## src/rtl/cp0_unit_if.sv

```systemverilog
// rtl/cp0_unit_if.sv - pipeline-to-CP0 bus: register access, victim state, exception handshake
interface cp0_unit_if;
   logic [4:0]  A;
   logic [31:0] DIn;
   logic        WE;
   logic [31:0] PC;
   logic        BD;
   logic [4:0]  ExcCode;
   logic [5:0]  HWInt;
   logic        ExlSet;
   logic        ExlClr;
   logic        IntReq;
   logic [31:0] EPC;
   logic [31:0] DOut;

   modport master (
      output A, DIn, WE, PC, BD, ExcCode, HWInt, ExlSet, ExlClr,
      input  IntReq, EPC, DOut
   );

   modport slave (
      input  A, DIn, WE, PC, BD, ExcCode, HWInt, ExlSet, ExlClr,
      output IntReq, EPC, DOut
   );
endinterface

```

## src/rtl/cp0_unit.sv

```systemverilog
// rtl/cp0_unit.sv - CP0 SR/Cause/EPC/PRId register file and interrupt arbiter
// Optional Count/Compare timer source is built when CP0_TIMER_EN is defined.
module cp0_unit #(
   parameter logic [31:0] PRID_VALUE = 32'h0000_5A07
) (
   input  logic         clk,
   input  logic         reset,
   cp0_unit_if.slave    bus
);
   logic [5:0]  sr_im_q, sr_im_d;
   logic        sr_exl_q, sr_exl_d;
   logic        sr_ie_q, sr_ie_d;
   logic        cause_bd_q, cause_bd_d;
   logic [5:0]  cause_ip_q, cause_ip_d;
   logic [4:0]  cause_exc_q, cause_exc_d;
   logic [31:0] epc_q, epc_d;
   logic        ti;
   logic [5:0]  ip_live;
   logic        int_req;
   logic        wr_sr, wr_epc;
   logic [31:0] epc_victim;
   logic [31:0] dout;

`ifdef CP0_TIMER_EN
   logic [31:0] count_q, count_d;
   logic [31:0] compare_q, compare_d;
   logic        ti_q, ti_d;

   assign ti = ti_q;

   // Compare write beats a same-edge match so software can always acknowledge TI.
   always_comb begin
      count_d   = count_q + 32'd1;
      compare_d = compare_q;
      ti_d      = ti_q;
      if (bus.WE && bus.A == 5'd9)
         count_d = bus.DIn;
      if (count_d == compare_q)
         ti_d = 1'b1;
      if (bus.WE && bus.A == 5'd11) begin
         compare_d = bus.DIn;
         ti_d      = 1'b0;
      end
   end

   always_ff @(posedge clk) begin
      if (!reset) begin
         count_q   <= '0;
         compare_q <= '0;
         ti_q      <= 1'b0;
      end else begin
         count_q   <= count_d;
         compare_q <= compare_d;
         ti_q      <= ti_d;
      end
   end
`else
   assign ti = 1'b0;
`endif

   assign ip_live    = bus.HWInt | {ti, 5'b0};
   assign int_req    = (|(ip_live & sr_im_q)) & sr_ie_q & ~sr_exl_q;
   // An mtc0 colliding with exception entry is flushed, so its SR/EPC write is dropped.
   assign wr_sr      = bus.WE && bus.A == 5'd12 && !bus.ExlSet;
   assign wr_epc     = bus.WE && bus.A == 5'd14 && !bus.ExlSet;
   assign epc_victim = bus.BD ? (bus.PC - 32'd4) : bus.PC;

   always_comb begin
      sr_im_d     = sr_im_q;
      sr_exl_d    = sr_exl_q;
      sr_ie_d     = sr_ie_q;
      cause_bd_d  = cause_bd_q;
      cause_ip_d  = ip_live;
      cause_exc_d = cause_exc_q;
      epc_d       = epc_q;
      if (wr_sr) begin
         sr_im_d  = bus.DIn[15:10];
         sr_exl_d = bus.DIn[1];
         sr_ie_d  = bus.DIn[0];
      end
      if (wr_epc)
         epc_d = {bus.DIn[31:2], 2'b00};
      if (bus.ExlSet) begin
         sr_exl_d    = 1'b1;
         cause_bd_d  = bus.BD;
         cause_exc_d = int_req ? 5'd0 : bus.ExcCode;
         epc_d       = {epc_victim[31:2], 2'b00};
      end else if (bus.ExlClr) begin
         sr_exl_d = 1'b0;
      end
   end

   always_ff @(posedge clk) begin
      if (!reset) begin
         sr_im_q     <= '0;
         sr_exl_q    <= 1'b0;
         sr_ie_q     <= 1'b0;
         cause_bd_q  <= 1'b0;
         cause_ip_q  <= '0;
         cause_exc_q <= '0;
         epc_q       <= '0;
      end else begin
         sr_im_q     <= sr_im_d;
         sr_exl_q    <= sr_exl_d;
         sr_ie_q     <= sr_ie_d;
         cause_bd_q  <= cause_bd_d;
         cause_ip_q  <= cause_ip_d;
         cause_exc_q <= cause_exc_d;
         epc_q       <= epc_d;
      end
   end

   always_comb begin
      dout = '0;
      case (bus.A)
`ifdef CP0_TIMER_EN
         5'd9:  dout = count_q;
         5'd11: dout = compare_q;
`endif
         5'd12: dout = {16'b0, sr_im_q, 8'b0, sr_exl_q, sr_ie_q};
         5'd13: dout = {cause_bd_q, 15'b0, cause_ip_q, 3'b0, cause_exc_q, 2'b0};
         5'd14: dout = epc_q;
         5'd15: dout = PRID_VALUE;
         default: dout = '0;
      endcase
   end

   assign bus.IntReq = int_req;
   assign bus.EPC    = epc_q;
   assign bus.DOut   = dout;
endmodule

```

## src/flat_wrapper.sv

```systemverilog
// flat-port wrapper written by rule: the top's interface ports become plain ports
module cp0_unit_flat 
#(
   parameter logic [31:0] PRID_VALUE = 32'h0000_5A07
)
  (clk, reset, bus_A, bus_DIn, bus_WE, bus_PC, bus_BD, bus_ExcCode, bus_HWInt, bus_ExlSet, bus_ExlClr, bus_IntReq, bus_EPC, bus_DOut);
  cp0_unit_if bus_i ();
  input  logic clk;
  input  logic reset;
  input wire logic [$bits(bus_i.A)-1:0] bus_A;
  input wire logic [$bits(bus_i.DIn)-1:0] bus_DIn;
  input wire logic [$bits(bus_i.WE)-1:0] bus_WE;
  input wire logic [$bits(bus_i.PC)-1:0] bus_PC;
  input wire logic [$bits(bus_i.BD)-1:0] bus_BD;
  input wire logic [$bits(bus_i.ExcCode)-1:0] bus_ExcCode;
  input wire logic [$bits(bus_i.HWInt)-1:0] bus_HWInt;
  input wire logic [$bits(bus_i.ExlSet)-1:0] bus_ExlSet;
  input wire logic [$bits(bus_i.ExlClr)-1:0] bus_ExlClr;
  output wire logic [$bits(bus_i.IntReq)-1:0] bus_IntReq;
  output wire logic [$bits(bus_i.EPC)-1:0] bus_EPC;
  output wire logic [$bits(bus_i.DOut)-1:0] bus_DOut;
  assign bus_i.A = bus_A;
  assign bus_i.DIn = bus_DIn;
  assign bus_i.WE = bus_WE;
  assign bus_i.PC = bus_PC;
  assign bus_i.BD = bus_BD;
  assign bus_i.ExcCode = bus_ExcCode;
  assign bus_i.HWInt = bus_HWInt;
  assign bus_i.ExlSet = bus_ExlSet;
  assign bus_i.ExlClr = bus_ExlClr;
  assign bus_IntReq = bus_i.IntReq;
  assign bus_EPC = bus_i.EPC;
  assign bus_DOut = bus_i.DOut;
  cp0_unit #(.PRID_VALUE(PRID_VALUE)) u_core (.clk(clk), .reset(reset), .bus(bus_i));
endmodule
```

## config.mk

```make
export PLATFORM = ihp-sg13g2
export DESIGN_NAME = cp0_unit_flat
export DESIGN_NICKNAME = d
export VERILOG_FILES = /design/src/rtl/cp0_unit_if.sv /design/src/rtl/cp0_unit.sv /design/src/flat_wrapper.sv
export SDC_FILE = /design/constraint.sdc
export NUM_CORES = 1
export LEC_CHECK = 0
export ABC_AREA = 0
export BUFFER_PORTS_ARGS = -buffer_cell sg13g2_buf_2
export CAP_MARGIN = 25
export CORE_UTILIZATION = 46
export CTS_BUF_LIST = sg13g2_buf_16
export DETAILED_ROUTE_END_ITERATION = 8
export PLACE_DENSITY = 0.79
export SYNTH_ARGS = -nofsm -noshare
export SYNTH_HDL_FRONTEND = slang
export SYNTH_SLANG_ARGS = --single-unit
export TNS_END_PERCENT = 30
```

## constraint.sdc

```tcl
create_clock -name clk -period 1.1 [get_ports clk]
set_input_delay 0.11 -clock clk [delete_from_list [all_inputs] [get_ports clk]]
set_output_delay 0.11 -clock clk [all_outputs]
set_load 0.01 [all_outputs]
```

==> results.py, run 1 <==
metrics = {
    "clocking": {
        "insertion_delay_ns": 0.16,
        "tritoncts": "built",
        "cts_buffer_depth": 2,
        "h-tree-depth": 3,
        "numCtsBuffers": 9,
        "clk_root_buffer_cell": "buf_16",
        "ctsHoldBuffers": 0,
        "cts.sinks": 50,
        "cts.reportedPaths.clkPinSlew_ns": 0.02,
    },
    "floorplanning": {
        "io_pins": 151,
        "die_w_microns": 149,
        "die_h_microns": 149,
        "taps": 0,
        "dieArea_sq_mm": 0.0222,
        "num_rows": 29,
        "initial_core_util_pct": 48.0,
        "core_sq_mm": 0.0124,
    },
    "critical_path": {
        "cp_common_cell": "or4_1",
        "critPathMaxFanout": 8,
        "path_class": "in -> reg",
        "worstPathRequired_ns": 1.14,
        "reg2reg_slack_ns": 0.19,
        "critPathArrivalTime_ns": 1.14,
        "max_stage_delay_ns": 0.22,
        "crit_path_end_kind": "flip-flop",
        "reg2reg_depth": 5,
        "path_buf_inv": 3,
        "crit_slowest_cell": "or4_1",
        "cp-start-kind": "primary input",
        "path_cells": "buf_2 > or4_1 > or4_1 > buf_4 > buf_1 > nor4_2 > xnor2_1 > a21oi_1",
        "cp.depth": 8,
        "path_delay_family": "simple AND/OR/NAND/NOR gates",
    },
    "timing": {
        "finalCriticalPeriod_ns": 1.10,
        "rsz0062_at_grt": "true",
        "layout_setup_ws_ns": -0.00383,
        "drv_fanout": 0,
        "period_share_pct": 100,
        "hold_viol_final": 0,
        "setup_viol": 2,
        "worst-slew-pin-transition_ns": 0.236,
        "relSlewSlack_pct": 90.6,
        "drv_slew": 0,
        "skew_ns": 0.000978,
        "fmax_ghz": 0.906,
        "fin_tns_setup_ns": -0.00416,
    },
    "grt": {
        "grt_max_degree": 9,
        "overflow": 0,
        "grt.total_usage_pct": 9.78,
        "antenna_found_initial": 0,
        "grt_pass1_vias": 3649,
        "grt_first_pass_wirelength_mm": 24.4,
    },
    "place": {
        "numPortBuffers": 146,
        "gp_congestion": 0.582,
        "hpwl_mm": 13.5,
    },
    "drt": {
        "dr_wl_metal4_microns": 449,
        "vias": 3587,
        "drt_iter0_drc": 201,
        "ant_nets": 0,
        "drc": 0,
        "dr.pass1.iters": 4,
        "wl_metal2_mm": 8.81,
        "totalWireLength_mm": 16.3,
        "wl_metal3_mm": 7.08,
        "vias_per_cell": 5.43,
        "wl_per_cell_microns": 24.7,
    },
    "final_layout": {
        "antennaDiodeCount": 0,
        "syn2layout_area_growth_pct": 48.1,
        "drive_above_1_share_pct": 30.4,
        "num-nets-final": 743,
        "fillers": 598,
    },
    "logic_synthesis": {
        "synthesis.area_sq_mm": 0.00596,
        "yosys-top-cells-area": "dfrbpq_1, mux2_1, o21ai_1",
        "yosysWarnings": 1,
        "synth_seq_cells": 50,
        "synth.distinct_cells": 31,
        "synthFlopType": "dfrbpq_1",
        "syn-instance-count": 392,
        "synth.yosys.seq_area_share_pct": 41.1,
        "postSynthAreaPerCell_sq_um": 15.2,
        "synth_top_area_share_pct": 41.1,
        "synth_top_area_cell": "dfrbpq_1",
    },
    "worst_hold_path": {
        "hold_class": "in -> reg",
        "whs_path_depth": 2,
    },
    "power_and_ir_drop": {
        "total_power_w": 0.00492,
        "ir_drop_mv": 34.2,
        "leakage_nw": 289,
        "pwr_density_cell_mw_per_mm2": 557,
    },
    "outcome": {
        "violations": "negative setup slack",
        "status": "complete, but fails checks",
    },
    "flow_run": {
        "maxCapViolCount": 0,
    },
}
metal layers:
layer,up-vias,part of all wire [%],GRT usage (%)
Metal1,1890,-,-
Metal4,0,2.7,0
Metal2,1602,54,25.4
Metal3,95,43,14.9
Metal5,-,0,0
cells in the mapped netlist (3+ instances only):
master and number:
inv_1 10, mux2_1 30, buf_2 4, buf_1 26
nand3b_1 5, a21oi_1 37, nor2b_1 3, nand3_1 15
nand2_1 31, nand2b_1 13, or2_1 6, dfrbpq_1 50
o21ai_1 40, nor2_1 13, a22oi_1 12, nor3_1 14
nor4_2 4, xnor2_1 22, and2_1 29, nor4_1 13
final cells by class:
cell class                      count  area, sq um  share of cell area [%]
Tie cell                           52          377                    4.27
Inverter                           10         54.4                   0.617
Sequential cell                    50         2450                    27.8
Timing Repair Buffer              236         2260                    25.6
Multi-Input combinational cell    298         3240                    36.7
Clock inverter                      6         32.7                   0.370
Clock buffer                        9          408                    4.62
stage by stage:
stage | worst slack, ns | cell area (sq um) | utilization [%] | instances | hold WS (ns)
after floorplan | -0.0457 | 6320 | - | 442 | 0.197
after global placement | -0.138 | 8240 | 66.4 | 641 | 0.269
after detailed placement | -0.194 | 8240 | 66.4 | 641 | 0.274
after CTS | -0.000523 | 8690 | 70.0 | 657 | 0.0943
after global routing | -0.0549 | 8830 | 71.1 | 661 | 0.0980
final | -0.00383 | 8830 | 71.1 | 661 | 0.108
sequential cells by signal, summed over array words and instances (netlist names):
| register | flops |
|---|---|
| u_core.cause_ip_q | 6 |
| u_core.sr_ie_q | 1 |
| u_core.sr_im_q | 6 |
| u_core.sr_exl_q | 1 |
| u_core.cause_exc_q | 5 |
| u_core.bus.EPC | 30 |
| u_core.cause_bd_q | 1 |
what timing repair did:
action	CTS	global route
endpoints found under the setup margin	18	52
setup buffers	1	5
endpoints found under the hold margin	0	0
gates resized for setup	0	16
pin swaps	1	5
cell usage in the layout, fill, tap and decap left out, drive strengths merged, types with 3 or more instances in the layout:
master  synthesis  layout
dfrbpq         50      50
tiehi           1      50
a22oi          12      12
mux2           30      30
nor3           16      16
nor4           17      17
inv            10      16
nor2b           3       3
o21ai          40      40
nand3b          5       5
nand2          31      31
and2           29      29
nand3          15      15
nor2           14      14
or2             6       6
nand2b         13      13
a21oi          37      37
xnor2          22      22
buf            32     245
logic make-up (layout without fill, tap and decap cells):
logic type	after synthesis	count (layout)	share of synthesized area (%)
flip-flops	50	50	41.1
XOR/XNOR	23	23	5.60
AO/OA/AOI/OAI	91	91	14.3
multiplexers	30	30	9.13
AND/OR/NAND/NOR	154	154	24.3
other	2	52	0.244
buffers and inverters	42	261	5.33
power breakdown:
group	internal (W)	switching (W)
clock network	0.00121	0.000562
registers	0.00257	0.0000462
logic	0.000265	0.000269
path summary, 6_finish.rpt:
check	from	to
worst min-delay path	bus_HWInt[5]	u_core.cause_ip_q[5]$_SDFF_PN0_
worst min register to register	u_core.cause_bd_q$_SDFFE_PN0P_	u_core.cause_bd_q$_SDFFE_PN0P_
worst max-delay path	bus_PC[10]	u_core.bus.EPC[30]$_SDFFE_PN0P_
worst max register to register	u_core.sr_im_q[0]$_SDFFE_PN0P_	u_core.cause_exc_q[4]$_SDFFE_PN0P_
No activity file was read; power rests on OpenSTA's default activity.
==> run 2: changes to the inputs <==
==> constraint.sdc (replaced) <==
create_clock -name clk -period 1.1 [get_ports clk]
set_input_delay 0.165 -clock clk [delete_from_list [all_inputs] [get_ports clk]]
set_output_delay 0.165 -clock clk [all_outputs]
set_load 0.01 [all_outputs]
==> results.py, run 2 (same netlist as run 1, synthesis figures left out) <==
metrics = {
    "outcome": {
        "status": "complete, but fails checks",
        "violations": "negative setup slack",
    },
    "grt": {
        "antenna_found_initial": 0,
        "grt_pass1_vias": 3638,
        "grt.total_usage_pct": 9.96,
        "grt_first_pass_wirelength_mm": 24.8,
        "overflow": 0,
        "grt_max_degree": 9,
    },
    "power_and_ir_drop": {
        "pwr_density_cell_mw_per_mm2": 543,
        "leakage_nw": 282,
        "ir_drop_mv": 6.57,
    },
    "floorplanning": {
        "num_rows": 29,
        "core_sq_mm": 0.0124,
        "die_w_microns": 149,
        "initial_core_util_pct": 48.0,
        "taps": 0,
        "die_h_microns": 149,
        "io_pins": 151,
        "dieArea_sq_mm": 0.0222,
    },
    "timing": {
        "rsz0062_at_grt": "true",
        "timing.hold.ws_ns": 0.162,
        "hold_viol_final": 0,
        "worst-slew-pin-transition_ns": 0.247,
        "fmax_ghz": 0.839,
        "relSlewSlack_pct": 90.1,
        "finalCriticalPeriod_ns": 1.19,
        "period_share_pct": 108,
        "setup_viol": 53,
        "drv_fanout": 0,
        "layout_setup_ws_ns": -0.0918,
        "skew_ns": 0.00223,
        "drv_slew": 0,
    },
    "critical_path": {
        "path_cells": "buf_16 > nand3b_1 > buf_2 > nor2_2 > buf_8 > nand2_1 > o21ai_1 > buf_2",
        "crit_slowest_cell": "nand3b_1",
        "worstPathRequired_ns": 0.94,
        "critPathMaxFanout": 8,
        "max_stage_delay_ns": 0.15,
        "cp_common_cell": "buf_2",
        "cp-start-kind": "primary input",
        "critPathArrivalTime_ns": 1.03,
        "crit_path_end_kind": "output port",
        "path_class": "in -> out",
    },
    "clocking": {
        "insertion_delay_ns": 0.16,
        "tritoncts": "built",
        "cts.sinks": 50,
        "cts_buffer_depth": 2,
        "numCtsBuffers": 9,
        "cts.reportedPaths.clkPinSlew_ns": 0.02,
        "clk_root_buffer_cell": "buf_16",
        "h-tree-depth": 3,
    },
    "drt": {
        "drt_iter0_drc": 237,
        "totalWireLength_mm": 16.7,
        "vias_per_cell": 5.43,
        "vias": 3673,
        "ant_nets": 0,
        "wl_per_cell_microns": 24.7,
        "drc": 0,
        "dr.pass1.iters": 5,
    },
    "final_layout": {
        "antennaDiodeCount": 0,
        "drive_above_1_share_pct": 31.2,
        "post-route-util_pct": 73.4,
        "mostFrequentLayoutCell": "buf_2",
        "final_cell_mix": "buf_2, buf_1, dfrbpq_1, tiehi, o21ai_1",
        "syn2layout_area_growth_pct": 53.0,
        "largest_register_ffs": 30,
        "num-nets-final": 758,
        "final_cell_area_sq_mm": 0.00912,
    },
    "place": {
        "numPortBuffers": 146,
        "placed_area_sq_mm": 0.00838,
        "gp_congestion": 0.579,
        "hpwl_mm": 13.3,
    },
    "flow_run": {
        "maxCapViolCount": 0,
    },
    "worst_hold_path": {
        "hold_class": "in -> reg",
    },
}
run 2: cell count changes in the layout (fill, tap and decap cells not counted), sizes merged:
cell,before,now
buf,245,260
run 2: what timing repair did:
item	CTS	global route
resized for setup	12	17
setup buffers	8	2
pin swaps	2	9
endpoints found under the setup margin	46	71
hold buffers	0	0
run 2: worst paths after layout:
check                                                          end  cells after the start                          startpoint  slack [ns]
worst min-delay path               u_core.cause_ip_q[1]$_SDFF_PN0_                      2                        bus_HWInt[1]        0.16
worst min register to register  u_core.cause_exc_q[3]$_SDFFE_PN0P_                      2  u_core.cause_exc_q[3]$_SDFFE_PN0P_        0.32
worst max register to register  u_core.cause_exc_q[0]$_SDFFE_PN0P_                      5      u_core.sr_im_q[5]$_SDFFE_PN0P_        0.12
worst max-delay path                                   bus_DOut[3]                      8                            bus_A[4]       -0.09
run 2: metal layers:
metal,part of all wire [%],global-route usage [%],wire [microns]
Metal2,54,26.2,8940
Metal3,42,14.8,7090
Metal4,4.0,0.188,669
Metal5,0.018,0,3
run 2: worst max-delay path, delay by kind of cell:
| family | cells | cell delay [ns] |
|---|---|---|
| AND/OR/NAND/NOR | 3 | 0.33 |
| buffers and inverters | 4 | 0.42 |
| AO/OA/AOI/OAI | 1 | 0.11 |
run 2: stage by stage:
step	setup WS, ns	total power [W]	std cells	setup TNS (ns)
CTS	-0.0573	0.00496	677	-1.06
finish	-0.0918	0.00495	676	-1.89
detailed placement	-0.246	0.00316	654	-7.03
global route	-0.155	0.00511	676	-5.99
floorplan	-0.101	0.00286	442	-1.31
global placement	-0.205	0.00314	654	-6.03
run 2: area by class of cell:
| cell class | instances | area [sq um] |
|---|---|---|
| Inverter | 10 | 54.4 |
| Multi-Input combinational cell | 298 | 3270 |
| Tie cell | 52 | 377 |
| Timing Repair Buffer | 251 | 2530 |
| Clock inverter | 6 | 32.7 |
| Clock buffer | 9 | 408 |
| Fill cell | 550 | 3300 |
| Sequential cell | 50 | 2450 |
run 2: power by group:
part	internal (W)	total, W	switching (W)
logic	0.000284	0.000556	0.000272
clock network	0.00121	0.00178	0.000570
registers	0.00257	0.00262	0.0000465
total	0.00406	0.00495	0.000889
==> run 3: changes to the inputs <==
Settings changed: CORE_UTILIZATION 46 to 51, PLACE_DENSITY 0.79 to 0.83.
Clock period 1.1 ns to 1.2 ns, I/O delays scaled along.
==> results.py, run 3 (same netlist as run 1, synthesis figures left out) <==
metrics = {
    "outcome": {
        "status": "complete, no violations",
    },
    "critical_path": {
        "path_delay_family": "simple AND/OR/NAND/NOR gates",
        "cp_common_cell": "or4_1",
        "path_cells": "buf_2 > or4_1 > or4_1 > buf_4 > buf_1 > nor4_2 > xnor2_1 > a21oi_1",
        "crit_path_end_kind": "flip-flop",
        "critPathArrivalTime_ns": 1.22,
        "cp.depth": 8,
        "path_class": "in -> reg",
        "critPathMaxFanout": 6,
        "reg2reg_depth": 5,
        "path_buf_inv": 3,
        "worstPathRequired_ns": 1.23,
        "max_stage_delay_ns": 0.23,
        "crit_slowest_cell": "or4_1",
        "cp-start-kind": "primary input",
    },
    "clocking": {
        "clk_root_buffer_cell": "buf_16",
        "numCtsBuffers": 9,
        "h-tree-depth": 3,
        "cts.reportedPaths.clkPinSlew_ns": 0.02,
        "cts_buffer_depth": 2,
        "ctsHoldBuffers": 0,
        "tritoncts": "built",
        "cts.sinks": 50,
        "insertion_delay_ns": 0.16,
    },
    "drt": {
        "vias_per_cell": 5.51,
        "vias": 3614,
        "totalWireLength_mm": 16.2,
        "drt_iter0_drc": 199,
        "drc": 0,
        "wl_metal2_mm": 8.58,
        "ant_nets": 0,
        "wl_per_cell_microns": 24.7,
        "dr.pass1.iters": 4,
        "routed.top_layer": "Metal4",
        "dr_wl_metal4_microns": 712,
        "wl_metal3_mm": 6.89,
    },
    "place": {
        "numPortBuffers": 146,
        "gp_congestion": 0.602,
        "dp_cells": 638,
        "hpwl_mm": 13.3,
    },
    "timing": {
        "fmax_ghz": 0.843,
        "relSlewSlack_pct": 88.9,
        "drv_fanout": 0,
        "period_share_pct": 98.9,
        "hold_viol_final": 0,
        "drv_slew": 0,
        "rsz0062_at_grt": "true",
        "setup_viol": 0,
        "skew_ns": 0.00209,
        "worst-slew-pin-transition_ns": 0.278,
        "finalCriticalPeriod_ns": 1.19,
    },
    "power_and_ir_drop": {
        "pwr-share-seq_pct": 53.2,
        "p_clk_share_pct": 35.9,
        "leakage_nw": 226,
        "p_int_w": 0.00371,
        "share_comb_of_total_power_pct": 11.0,
        "ir_drop_mv": 8.60,
        "p_sw_share_pct": 17.8,
        "pwr_density_cell_mw_per_mm2": 514,
        "switching_power_w": 0.000804,
    },
    "final_layout": {
        "finalNonFillerCells": 656,
        "largest_register_ffs": 30,
        "syn2layout_area_growth_pct": 47.2,
        "multi_input_area_sq_mm": 0.00322,
        "num-nets-final": 738,
        "post-route-util_pct": 77.1,
        "antennaDiodeCount": 0,
        "mostFrequentLayoutCell": "buf_2",
        "drive_above_1_share_pct": 29.9,
        "regArea_sq_mm": 0.00245,
        "final_cell_mix": "buf_2, buf_1, dfrbpq_1, tiehi, o21ai_1",
        "fillers": 519,
    },
    "floorplanning": {
        "io_pins": 151,
        "die_w_microns": 143,
        "initial_core_util_pct": 52.4,
        "core_sq_mm": 0.0114,
        "dieArea_sq_mm": 0.0205,
        "taps": 0,
        "die_h_microns": 143,
        "num_rows": 28,
    },
    "grt": {
        "antenna_found_initial": 0,
        "grt_pass1_vias": 3666,
        "overflow": 0,
        "grt.total_usage_pct": 10.7,
        "grt_first_pass_wirelength_mm": 24.2,
        "grt_max_degree": 9,
    },
    "worst_hold_path": {
        "whs_path_depth": 2,
        "hold_class": "in -> reg",
    },
    "flow_run": {
        "maxCapViolCount": 0,
    },
}
==> run 3: cell types whose count changed in the layout (fill, tap and decap cells not counted), sizes merged <==
cell,before,now
buf,260,240
==> run 3: area by class of cell <==
type | instances | share of cell area, %
Inverter | 10 | 0.621
Clock buffer | 9 | 4.65
Timing Repair Buffer | 231 | 25.4
Tie cell | 52 | 4.30
Multi-Input combinational cell | 298 | 36.8
Clock inverter | 6 | 0.372
Sequential cell | 50 | 27.9
==> run 3: stage by stage <==
stage	cell area, sq um	TNS (ns)	setup WS, ns	total power [W]	hold WS, ns
finish	8770	0	0.0134	0.00451	0.179
global route	8770	-1.55	-0.0765	0.00465	0.160
CTS	8650	0	0.000443	0.00451	0.166
detailed placement	8160	-2.57	-0.194	0.00289	0.293
global placement	8160	-1.78	-0.136	0.00287	0.290
floorplan	6320	-0.0629	-0.0157	0.00262	0.267
==> run 3: worst paths after layout <==
check | end | startpoint | slack (ns)
setup / recovery | u_core.bus.EPC[30]$_SDFFE_PN0P_ | bus_PC[10] | 0.01
hold reg to reg | u_core.cause_exc_q[1]$_SDFFE_PN0P_ | u_core.cause_exc_q[1]$_SDFFE_PN0P_ | 0.30
setup reg to reg | u_core.cause_exc_q[3]$_SDFFE_PN0P_ | u_core.sr_im_q[2]$_SDFFE_PN0P_ | 0.29
hold / removal | u_core.cause_ip_q[1]$_SDFF_PN0_ | bus_HWInt[1] | 0.18
==> run 3: layer usage <==
metal / global-route usage, % / vias up
Metal1: - / 1868
Metal5: 0 / -
Metal3: 16.5 / 124
Metal2: 27.4 / 1622
Metal4: 0 / 0
==> run 3: power groups by stage <==
| stage | combinational [W] | clock [W] | sequential (W) |
|---|---|---|---|
| floorplan | 0.000208 | 0 | 0.00241 |
| global placement | 0.000458 | 0 | 0.00241 |
| detailed placement | 0.000472 | 0 | 0.00241 |
| CTS | 0.000480 | 0.00164 | 0.00240 |
| global route | 0.000542 | 0.00170 | 0.00241 |
| finish | 0.000494 | 0.00162 | 0.00240 |
==> run 3: what timing repair did <==
item | 4_1_cts | 5_1_grt
gates resized for setup | 6 | 13
endpoints found under the setup margin | 21 | 37
pin swaps | 0 | 14
setup buffers | 0 | 3
